### config.mk
export PLATFORM = asap7
export DESIGN_NAME = l2req_arbiter
export DESIGN_NICKNAME = d
export VERILOG_FILES = /design/src/rtl/l2req_arbiter_pkg.sv /design/src/rtl/rr_arbiter.sv /design/src/rtl/l2req_arbiter.sv
export SDC_FILE = /design/constraint.sdc
export NUM_CORES = 1
export LEC_CHECK = 0
export BUFFER_PORTS_ARGS = -buffer_cell BUFx4_ASAP7_75t_R
export CAP_MARGIN = 20
export CORE_ASPECT_RATIO = 0.8
export CORE_MARGIN = 3
export CORE_UTILIZATION = 42
export CORNER = BC
export CTS_CLUSTER_DIAMETER = 15
export DETAILED_ROUTE_END_ITERATION = 8
export PLACE_DENSITY_LB_ADDON = 0.3
export SLEW_MARGIN = 5
export SYNTH_ARGS = -nofsm -noshare
export SYNTH_HDL_FRONTEND = slang
export SYNTH_SLANG_ARGS = --single-unit
export TNS_END_PERCENT = 5
### constraint.sdc
# times in ps, capacitances in fF
create_clock -name clk -period 182 [get_ports clk]
set_clock_uncertainty 15 [all_clocks]
set_input_delay 9.1 -clock clk [delete_from_list [all_inputs] [get_ports clk]]
set_output_delay 9.1 -clock clk [all_outputs]
set_load 1 [all_outputs]
### src/rtl/l2req_arbiter_pkg.sv
// Shared types and constants for the per-core L2 request arbiter.
package l2req_arbiter_pkg;

  localparam int unsigned NUM_L2_REQUESTERS = 3;
  localparam int unsigned REQ_ICACHE        = 0;
  localparam int unsigned REQ_DCACHE        = 1;
  localparam int unsigned REQ_STBUF         = 2;

  localparam int unsigned CORE_W = 4;
  localparam int unsigned OP_W   = 2;
  localparam int unsigned ADDR_W = 32;

  typedef struct packed {
    logic              valid;
    logic [CORE_W-1:0] core;
    logic [OP_W-1:0]   op;
    logic [ADDR_W-1:0] addr;
  } l2req_packet_t;

  // Explicit modulo wrap; idx is never more than 2*n-1 here.
  function automatic int unsigned rr_wrap(input int unsigned idx, input int unsigned n);
    return (idx >= n) ? (idx - n) : idx;
  endfunction

endpackage

### src/rtl/rr_arbiter.sv
// Round-robin arbiter: one-hot grant searching from the slot after the last winner.
module rr_arbiter
  import l2req_arbiter_pkg::*;
#(
  parameter int unsigned N = 3
) (
  input  logic         clk,
  input  logic         reset_n,
  input  logic [N-1:0] request,
  input  logic         update_lru,
  output logic [N-1:0] grant_oh
);

  localparam int unsigned PTR_W = (N > 1) ? $clog2(N) : 1;

  logic [PTR_W-1:0] r_ptr;
  logic [PTR_W-1:0] w_next_ptr;
  logic [PTR_W-1:0] w_cand;
  logic             w_found;

  always_comb begin
    grant_oh   = '0;
    w_next_ptr = r_ptr;
    w_cand     = '0;
    w_found    = 1'b0;
    for (int unsigned k = 1; k <= N; k++) begin
      w_cand = PTR_W'(rr_wrap(32'(r_ptr) + k, N));
      if (!w_found && request[w_cand]) begin
        w_found          = 1'b1;
        grant_oh[w_cand] = 1'b1;
        w_next_ptr       = w_cand;
      end
    end
  end

  // Reset to N-1 so index 0 is the first winner.
  always_ff @(posedge clk or negedge reset_n) begin
    if (!reset_n) begin
      r_ptr <= PTR_W'(N - 1);
    end else if (update_lru) begin
      r_ptr <= w_next_ptr;
    end
  end

endmodule

### src/rtl/l2req_arbiter.sv
// Shares one core's L2 request port between icache, dcache and store buffer
// through a round-robin grant feeding a single output holding register.
module l2req_arbiter
  import l2req_arbiter_pkg::*;
#(
  parameter int unsigned NUM_REQUESTERS = NUM_L2_REQUESTERS,
  parameter int unsigned CORE_ID        = 0
) (
  input  logic                      clk,
  input  logic                      reset_n,
  input  logic [NUM_REQUESTERS-1:0] req_valid,
  input  l2req_packet_t             req_packet [NUM_REQUESTERS],
  output logic [NUM_REQUESTERS-1:0] req_ack,
  input  logic                      l2req_ready,
  output l2req_packet_t             l2req_packet,
  output logic                      pc_event_l2req_stall
);

  l2req_packet_t               r_pkt;
  l2req_packet_t               w_sel;
  logic                        w_can_load;
  logic                        w_update;
  logic [NUM_REQUESTERS-1:0]   w_grant_oh;

  assign w_can_load = !r_pkt.valid || l2req_ready;
  assign w_update   = w_can_load && (|req_valid);

  rr_arbiter #(.N(NUM_REQUESTERS)) u_rr (
    .clk        (clk),
    .reset_n    (reset_n),
    .request    (req_valid),
    .update_lru (w_update),
    .grant_oh   (w_grant_oh)
  );

  assign req_ack = (w_can_load && reset_n) ? w_grant_oh : '0;

  // One-hot grant mux; valid is forced because occupancy is ours, not the requester's.
  always_comb begin
    w_sel = '0;
    for (int unsigned i = 0; i < NUM_REQUESTERS; i++) begin
      if (req_ack[i]) begin
        w_sel = req_packet[i];
      end
    end
    w_sel.valid = 1'b1;
  end

  always_ff @(posedge clk or negedge reset_n) begin
    if (!reset_n) begin
      r_pkt <= '0;
    end else if (|req_ack) begin
      r_pkt <= w_sel;
    end else if (l2req_ready && r_pkt.valid) begin
      r_pkt.valid <= 1'b0;
    end
  end

  assign l2req_packet         = r_pkt;
  assign pc_event_l2req_stall = r_pkt.valid && !l2req_ready;

`ifndef SYNTHESIS
  a_ack_onehot: assert property (@(posedge clk) disable iff (!reset_n) $onehot0(req_ack));
  a_hold_stable: assert property (@(posedge clk) disable iff (!reset_n)
    (r_pkt.valid && !l2req_ready) |=> $stable(r_pkt));
  for (genvar gi = 0; gi < NUM_REQUESTERS; gi++) begin : g_core_chk
    a_core: assert property (@(posedge clk) disable iff (!reset_n)
      req_valid[gi] |-> (req_packet[gi].core == CORE_W'(CORE_ID)));
  end
`endif

endmodule

### asap7_excerpts/config.mk
# Excerpt of asap7/config.mk
# The design's config.mk overrides what is set with ?=.
export DONT_USE_CELLS          = *x1p*_ASAP7* *xp*_ASAP7*
export DONT_USE_CELLS          += SDF* ICG*
export MIN_ROUTING_LAYER       ?= M2
export MIN_CLK_ROUTING_LAYER   ?= M4
export MAX_ROUTING_LAYER       ?= M7
### asap7_excerpts/tech.lef
# Excerpt of asap7/lef/asap7_tech_1x_201209.lef
LAYER M1
  TYPE ROUTING ;
  DIRECTION VERTICAL ;
  PITCH 0.036 ;
  WIDTH 0.018 ;
END M1
LAYER M2
  TYPE ROUTING ;
  DIRECTION HORIZONTAL ;
  WIDTH 0.018 ;
  PITCH 0.045 0.036 ;
END M2
LAYER M3
  TYPE ROUTING ;
  DIRECTION VERTICAL ;
  PITCH 0.036 ;
  WIDTH 0.018 ;
END M3
LAYER M4
  TYPE ROUTING ;
  DIRECTION HORIZONTAL ;
  PITCH 0.048 ;
  WIDTH 0.024 ;
END M4
LAYER M5
  TYPE ROUTING ;
  DIRECTION VERTICAL ;
  PITCH 0.048 ;
  WIDTH 0.024 ;
END M5
LAYER M6
  TYPE ROUTING ;
  DIRECTION HORIZONTAL ;
  PITCH 0.064 ;
  WIDTH 0.032 ;
END M6
LAYER M7
  TYPE ROUTING ;
  DIRECTION VERTICAL ;
  PITCH 0.064 ;
  WIDTH 0.032 ;
  TYPE ROUTING ;
  DIRECTION VERTICAL ;
END M7
# Excerpt of asap7/lef/asap7sc7p5t_28_R_1x_220121a.lef
SITE asap7sc7p5t
  CLASS CORE ;
  SIZE 0.054 BY 0.270 ;
END asap7sc7p5t
### asap7_excerpts/setRC.tcl
# Excerpt of asap7/setRC.tcl
# Resistance in kohm and capacitance in fF, per um of wire. Final timing uses extracted values instead.
set_layer_rc -layer M2 -resistance 4.62311E-02 -capacitance 1.84542E-01
set_layer_rc -layer M3 -resistance 3.63251E-02 -capacitance 1.53955E-01
set_layer_rc -layer M4 -resistance 2.03083E-02 -capacitance 1.89434E-01
set_layer_rc -layer M5 -resistance 1.93005E-02 -capacitance 1.71593E-01
set_layer_rc -layer M6 -resistance 1.18619E-02 -capacitance 1.76146E-01
set_layer_rc -layer M7 -resistance 1.25311E-02 -capacitance 1.47030E-01
set_wire_rc -signal -resistance 3.23151E-02 -capacitance 1.73323E-01
set_wire_rc -clock -resistance 5.13971E-02 -capacitance 1.44549E-01
### asap7_excerpts/cells.lib
/* Parts of the Liberty data used for synthesis and timing (excerpt, values as in the source).
   Cells: for some kinds of gate, the type with the most instances after synthesis. Some cells of
   the worst setup path after layout are included. Some of that path's arcs have their delay table,
   in full. Of an arc's conditions, only those that set its delay on the path are kept. All files
   have the units and conditions of the first. Everything else is left out. */
/* asap7/lib/NLDM/asap7sc7p5t_AO_RVT_FF_nldm_211120.lib.gz */
library (asap7sc7p5t_AO_RVT_FF_nldm_211120) {
  delay_model : table_lookup;
  capacitive_load_unit (1,ff);
  leakage_power_unit : "1pW";
  time_unit : "1ps";
  voltage_unit : "1V";
  input_threshold_pct_fall : 50;
  input_threshold_pct_rise : 50;
  nom_temperature : 0;
  nom_voltage : 0.77;
  output_threshold_pct_fall : 50;
  output_threshold_pct_rise : 50;
  slew_lower_threshold_pct_fall : 10;
  slew_lower_threshold_pct_rise : 10;
  slew_upper_threshold_pct_fall : 90;
  slew_upper_threshold_pct_rise : 90;
  operating_conditions (PVT_0P77V_0C) {
    process : 1;
    temperature : 0;
    voltage : 0.77;
  }
  lu_table_template (delay_template_7x7_x1) {
    variable_1 : input_net_transition;
    variable_2 : total_output_net_capacitance;
  }
  cell (AO221x1_ASAP7_75t_R) {
    area : 0.1458;
    pin (Y) {
      direction : output;
      function : "(A1 * A2) + (B1 * B2) + (C)";
      timing () {
        related_pin : "B1";
        timing_sense : positive_unate;
        timing_type : combinational;
        when : "(A1 * !A2 * B2 * !C)";
        cell_rise (delay_template_7x7_x1) {
          index_1 ("5, 10, 20, 40, 80, 160, 320");
          index_2 ("0.72, 1.44, 2.88, 5.76, 11.52, 23.04, 46.08");
          values ( \
            "16.9394, 19.5447, 24.0049, 31.9737, 47.2413, 77.4579, 137.771", \
            "18.2913, 20.8882, 25.3343, 33.3167, 48.5885, 78.8107, 139.13", \
            "21.0983, 23.6875, 28.1323, 36.1227, 51.4039, 81.6317, 141.958", \
            "25.1362, 27.7753, 32.3348, 40.4466, 55.7583, 85.9857, 146.376", \
            "30.5283, 33.296, 37.9078, 46.0551, 61.5036, 91.8701, 152.227", \
            "37.722, 40.7389, 45.5452, 53.7971, 69.2089, 99.6078, 160.198", \
            "46.935, 50.4479, 55.7358, 64.2984, 79.8425, 110.167, 170.642" \
          );
        }
      }
    }
    pin (A1) {
      direction : input;
      capacitance : 0.524398;
      rise_capacitance : 0.51688;
      fall_capacitance : 0.524398;
    }
    pin (A2) {
      direction : input;
      capacitance : 0.490212;
      rise_capacitance : 0.487368;
      fall_capacitance : 0.490212;
    }
    pin (B1) {
      direction : input;
      capacitance : 0.570435;
      rise_capacitance : 0.570421;
      fall_capacitance : 0.570435;
    }
    pin (B2) {
      direction : input;
      capacitance : 0.537586;
      rise_capacitance : 0.537586;
      fall_capacitance : 0.532511;
    }
    pin (C) {
      direction : input;
      capacitance : 0.534412;
      rise_capacitance : 0.526688;
      fall_capacitance : 0.534412;
    }
  }
  cell (AO32x1_ASAP7_75t_R) {
    area : 0.11664;
    leakage_power () {
      value : 81.0493;
    }
    pin (Y) {
      direction : output;
      function : "(A1 * A2 * A3) + (B1 * B2)";
    }
    pin (A1) {
      direction : input;
      capacitance : 0.555933;
      rise_capacitance : 0.551033;
      fall_capacitance : 0.555933;
    }
    pin (A2) {
      direction : input;
      capacitance : 0.469737;
      rise_capacitance : 0.469737;
      fall_capacitance : 0.466388;
    }
    pin (A3) {
      direction : input;
      capacitance : 0.517448;
      rise_capacitance : 0.517448;
      fall_capacitance : 0.513832;
    }
    pin (B1) {
      direction : input;
      capacitance : 0.485909;
      rise_capacitance : 0.485159;
      fall_capacitance : 0.485909;
    }
    pin (B2) {
      direction : input;
      capacitance : 0.443089;
      rise_capacitance : 0.443089;
      fall_capacitance : 0.437955;
    }
  }
}
/* asap7/lib/NLDM/asap7sc7p5t_INVBUF_RVT_FF_nldm_220122.lib.gz */
library (asap7sc7p5t_INVBUF_RVT_FF_nldm_211120) {
  cell (INVx1_ASAP7_75t_R) {
    area : 0.04374;
    leakage_power () {
      value : 32.6162;
    }
    pin (Y) {
      direction : output;
      function : "!A";
    }
    pin (A) {
      direction : input;
      capacitance : 0.683716;
      rise_capacitance : 0.683678;
      fall_capacitance : 0.683716;
    }
  }
}
/* asap7/lib/NLDM/asap7sc7p5t_OA_RVT_FF_nldm_211120.lib.gz */
library (asap7sc7p5t_OA_RVT_FF_nldm_211120) {
  lu_table_template (delay_template_7x7_x1) {
    variable_1 : input_net_transition;
    variable_2 : total_output_net_capacitance;
  }
  cell (OA21x2_ASAP7_75t_R) {
    area : 0.10206;
    leakage_power () {
      value : 118.393;
    }
    pin (Y) {
      direction : output;
      function : "(A1 * B) + (A2 * B)";
      timing () {
        related_pin : "A2";
        timing_sense : positive_unate;
        timing_type : combinational;
        cell_rise (delay_template_7x7_x1) {
          index_1 ("5, 10, 20, 40, 80, 160, 320");
          index_2 ("1.44, 2.88, 5.76, 11.52, 23.04, 46.08, 92.16");
          values ( \
            "15.2143, 17.7537, 22.1247, 30.0631, 45.4002, 75.8248, 136.576", \
            "16.5926, 19.1316, 23.4977, 31.4478, 46.7988, 77.2226, 137.975", \
            "19.3188, 21.8512, 26.2193, 34.1652, 49.5141, 79.9477, 140.704", \
            "23.0486, 25.6471, 30.0836, 38.1596, 53.4996, 83.9296, 144.691", \
            "27.9889, 30.6304, 35.08, 43.1209, 58.5988, 89.0958, 149.844", \
            "34.1235, 36.9987, 41.5767, 49.6588, 64.9275, 95.4723, 156.282", \
            "41.4966, 44.7201, 49.645, 57.9895, 73.3779, 103.632, 164.604" \
          );
        }
      }
    }
    pin (A1) {
      direction : input;
      capacitance : 0.618357;
      rise_capacitance : 0.61012;
      fall_capacitance : 0.618357;
    }
    pin (A2) {
      direction : input;
      capacitance : 0.64849;
      rise_capacitance : 0.64849;
      fall_capacitance : 0.648421;
    }
    pin (B) {
      direction : input;
      capacitance : 0.636321;
      rise_capacitance : 0.636321;
      fall_capacitance : 0.629252;
    }
  }
}
/* asap7/lib/NLDM/asap7sc7p5t_SEQ_RVT_FF_nldm_220123.lib */
library (asap7sc7p5t_SEQ_RVT_FF_nldm_220123) {
  cell (DFFASRHQNx1_ASAP7_75t_R) {
    area : 0.37908;
    leakage_power () {
      value : 190.671;
    }
    pin (QN) {
      direction : output;
      function : "IQN";
    }
    pin (CLK) {
      direction : input;
      capacitance : 0.503152;
      rise_capacitance : 0.503152;
      fall_capacitance : 0.502958;
    }
    pin (D) {
      direction : input;
      capacitance : 0.623429;
      rise_capacitance : 0.623429;
      fall_capacitance : 0.620511;
    }
    pin (RESETN) {
      direction : input;
      capacitance : 0.802909;
      rise_capacitance : 0.802909;
      fall_capacitance : 0.800303;
    }
    pin (SETN) {
      direction : input;
      capacitance : 1.16446;
      rise_capacitance : 1.16211;
      fall_capacitance : 1.16446;
    }
    ff (IQN,IQNN) {
      clear : "!SETN";
      clocked_on : "CLK";
      next_state : "!D";
      preset : "!RESETN";
    }
  }
}
### Cells and area after synthesis, for the excerpt's cell types

Instances and area:

| cell type | number | area (µm²) |
|---|---|---|
| INVx1 | 43 | 1.881 |
| DFFASRHQNx1 | 41 | 15.542 |
| OA21x2 | 25 | 2.552 |
| AO32x1 | 23 | 2.683 |
| AO221x1 | 15 | 2.187 |
| types not in the excerpt (24) | 108 | 12.291 |
| total | 255 | 37.135 |

### Cell delays on the worst setup path of the routed design

Loads are pin plus wire capacitance. Wire resistance can move a delay away from a plain table lookup.

| start of the path | value |
|---|---|
| path type | register -> register |
| clock arrival at the launching flip-flop | 40.1 ps |

Arcs:

| cell type | arc | edge in and out | wire delay to the input (ps) | input transition (ps) | fanout | load capacitance (fF) | cell delay (ps) |
|---|---|---|---|---|---|---|---|
| DFFASRHQNx1 | CLK -> QN | rise -> fall | 0.0 | 28.6 | 4 | 3.34 | 54.3 |
| INVx1 | A -> Y | fall -> rise | 0.2 | 29.7 | 2 | 2.24 | 16.2 |
| OA31x2 | A3 -> Y | rise -> rise | 0.3 | 20.9 | 3 | 3.20 | 25.7 |
| AND2x6 | A -> Y | rise -> rise | 0.4 | 15.2 | 33 | 24.99 | 26.7 |
| AO221x1 | B1 -> Y | rise -> rise | 7.5 | 39.8 | 1 | 0.99 | 26.0 |
| OA21x2 | B -> Y | rise -> rise | 0.1 | 11.4 | 1 | 0.98 | 16.5 |
| OA21x2 | A2 -> Y | rise -> rise | 0.1 | 7.8 | 1 | 0.76 | 14.8 |

| at the end point | value |
|---|---|
| arrival time | 229.1 ps |
| data required time | 194.6 ps |
| slack | -34.5 ps |

==> results.md <==
- The run finished, with violations left.
- The checks that failed: negative setup slack.
- The repair_antennas step left the layout with diodes totalling 0.
- The die extent in x is 16.5 um.
- Max-cap violations in this run came to 0.
- The endpoint required time on the critical path is 195 ps.
- The mapped netlist covers 37.1 um^2.
- The post-synthesis compound-gate area fraction came to 0.379.
- Counting flops and latches in the post-synthesis netlist gives 41.
- The number of cells produced by synthesis is 255.
- The critical path is of the flip-flop to flip-flop type.
- By count the netlist is led by INVx1 (43), DFFASRHQNx1 (41), OA21x2 (25).
- The leading area contributor after synthesis is DFFASRHQNx1.
- The residual antenna-violating net count after detailed routing is 0.
- The share of async-settable or async-resettable flops after synthesis is 1.00.
- The fmax is 4620 MHz.
- The core area is 84.9 um^2.
- The vias after detailed routing is 4,640.
- At the end of routability-driven placement, the weighted congestion stood at 0.562.
- The iteration count of the initial detailed-routing pass is 4.
- After detailed placement, the total cell area comes to 57.2 um^2.
- The proportion of netlist area held by the largest area contributor is 0.419.
- The critical path endpoint category is a flip-flop.
- The net total in the final layout is 784.
- Summed over all cells, the static leakage comes to 0.0402 uW.
- For the worst setup path, the data arrival time is 229 ps.
- The detailed-route DRC error count is 0.
- The total routing usage reported by global routing is 0.0785.
- The clock period minus worst slack is 217 ps.
- After detailed routing, the average wire length per cell comes to 2.49 um.
- Of the total synthesized cell area, the portion taken by XOR and XNOR cells is 0.
- The layout overhead on the synthesized area is 98.1%.
- The maximum root-to-sink buffer count is 2.
- The slack of the critical path is -34.5 ps.
- The global-route congestion overflow total is 0.
- The synthesized-area fraction occupied by and/or/nand/nor cells is 0.0907.
- Setup repair after global routing could not meet its margin everywhere.
- The wire-length estimate of the detail-placed layout is 1.18 mm.
- At the pin with the least slew margin, the transition time is 72.4 ps.
- The count of placed standard cells including taps is 514.
- Of the total synthesized cell area, the portion taken by full adders, half adders and majority gates is 0.
- The total power divided by cell area is 33,000 nW/um^2.
- The average size of a mapped cell is 0.146 um^2.
- The most common cell in the netlist is INVx1.
- The post-route clock period utilization is 1.19.
- The kind of path behind the tightest hold check is primary input to flip-flop.
- The final number of max-transition violations is 0.
- After routing the design area is 73.6 um^2.
- After synthesis, the largest family of logic cells by area is compound AO/OA/AOI/OAI gates.
- Of the cells placed in the final design, the portion with a size suffix greater than 1 is 0.680.
- The cell type of the slowest stage on the worst timing path is DFFASRHQNx1.
- The clock tree synthesis step divided the H-tree into 2 levels.
- Entering global routing, the biggest net connects 36 pins.
- The worst setup path is launched from a flip-flop.
- The total wirelength of the detailed-routed design is 1.80 mm.
- Counting stages on the worst path, the most repeated cell is OA21x2.
- After synthesis, the netlist uses 29 different library cells.
- After synthesis, the cell types taking the most area are DFFASRHQNx1 (42%), AO32x1 (7.2%), OA21x2 (6.9%).
- Walking the worst path, the cells encountered are INVx1 -> OA31x2 -> AND2x6 -> AO221x1 -> OA21x2 -> OA21x2.
- Dividing the detail-routed via count by the number of cells gives 6.43.
- The number of sinks driven by the clock tree is 41.
- Port buffering added 162 buffers.
- The setup TNS is -1219 ps.
- For this run, the register share of the synthesized area comes to 0.419.
- The starting density of the core is 0.438.
- The clock-pin slew on the worst setup and hold paths is 31 ps.
- The final number of hold-violating endpoints is 0.
- The number of cell rows is 30.
- Buffers inserted during clock tree synthesis total 5.
- The first routing iteration left 84 violations.
- The final count of negative-setup-slack endpoints is 42.
- The worst pin sits at a relative slew slack of 0.774.
- Across the VDD grid, the largest voltage drop is 13,300 uV.
- The total number of yosys warnings is 1.
- The later pin in the worst-skew pair is clocked with a latency of 40 ps.
- The height of the die is 14.4 um.
- The largest stage delay on the critical path is 54 ps.
- TritonCTS built the clock tree.
- Of all nets on the critical path, the largest fanout is 33.
- The flip-flop cell with the highest count after synthesis is DFFASRHQNx1.
- The clock root buffer is BUFx2.
- The finished layout holds 722 standard cells, fillers aside.
- The total die area is 238 um^2.
- The number of top-level design ports is 166.
- The via count of the first global-routing pass is 4,217.
- The first global-routing pass estimated 2.31 mm of wire.
## cell families (layout without fill, tap and decap cells)
family          Yosys count  count (layout)
flops                    41              41
compound gates          109             109
simple gates             37              37
other cells               1              41
buf+inv                  67             434
## sequential cells by signal, indices dropped and copies added (netlist names)
| name | flops |
|---|---|
| u_rr.r_ptr | 2 |
| l2req_packet | 39 |
## report_power, final
group	switching (uW)	internal, uW	total [uW]	leakage [uW]
clock network	120	68.9	189	0.000484
logic	610	928	1540	0.0349
registers	103	601	704	0.00484
total	833	1600	2430	0.0402
## path summary, 6_finish.rpt
path,start,end,slack [ps],cells past startpoint
max,u_rr.r_ptr[0],l2req_packet[25],-35,6
min,req_packet[79],l2req_packet[1],0.4,4
max reg2reg,u_rr.r_ptr[0],l2req_packet[25],-35,6
min reg2reg,l2req_packet[35],l2req_packet[35],26,1
max in group asynchronous,reset_n,l2req_packet[35],96,7
min in group asynchronous,reset_n,u_rr.r_ptr[1],9,6
## worst max-delay path: cells and delay by family (launching register included)
| family | cells | cell delay [ps] |
|---|---|---|
| AND/OR/NAND/NOR | 1 | 27 |
| buffers and inverters | 1 | 16 |
| flip-flops | 1 | 54 |
| AO/OA/AOI/OAI | 4 | 83 |
## routing by layer
layer	vias to the layer above	wire, um	global-route usage
M3	397	857	0.148
M5	2	270	0.0798
M4	164	238	0.0410
M7	-	1	0.00192
M6	2	0	0.000258
M2	2360	428	0.119
M1	1715	-	-
## final cells by class
cell class / count / area (um^2)
well taps: 60 / 1.75
multi-input cells: 146 / 17.6
tie cells: 41 / 1.79
repair buffers: 382 / 34.1
clock inverters: 2 / 0.160
fillers: 323 / 11.3
inverters: 44 / 2.03
flip-flops and latches: 41 / 15.5
clock buffers: 6 / 0.539
## stage by stage
step / setup WS (ps) / utilization / total power [uW] / hold WS, ps
after floorplan: -23.5 / - / 1530 / -31.7
after global placement: -22.9 / 0.674 / 2030 / 16.9
after detailed placement: -27.4 / 0.674 / 2050 / 17.4
after CTS: -32.5 / 0.787 / 2340 / -16.5
after global routing: -40.7 / 0.867 / 2510 / -0.311
final: -34.5 / 0.867 / 2430 / 0.423
## cell usage in the layout, fill, tap and decap left out, types with 15 or more instances in the layout
cell type | Yosys | routed
AO221x1 | 15 | 15
AO32x1 | 23 | 23
BUFx2 | 10 | 194
BUFx3 | 8 | 20
BUFx4 | 0 | 159
DFFASRHQNx1 | 41 | 41
INVx1 | 43 | 42
NAND2x1 | 20 | 20
OA21x2 | 25 | 25
TIEHIx1 | 1 | 41
## repair_timing
action / 4_1_cts / 5_1_grt
hold endpoints to repair: 82 / 38
hold buffers: 106 / 83
pin swaps: 28 / 24
setup buffers: 6 / 5
gates resized for setup: 17 / 6
endpoints found under the setup margin: 43 / 43
Note: power is estimated with default switching activity, not from simulation.
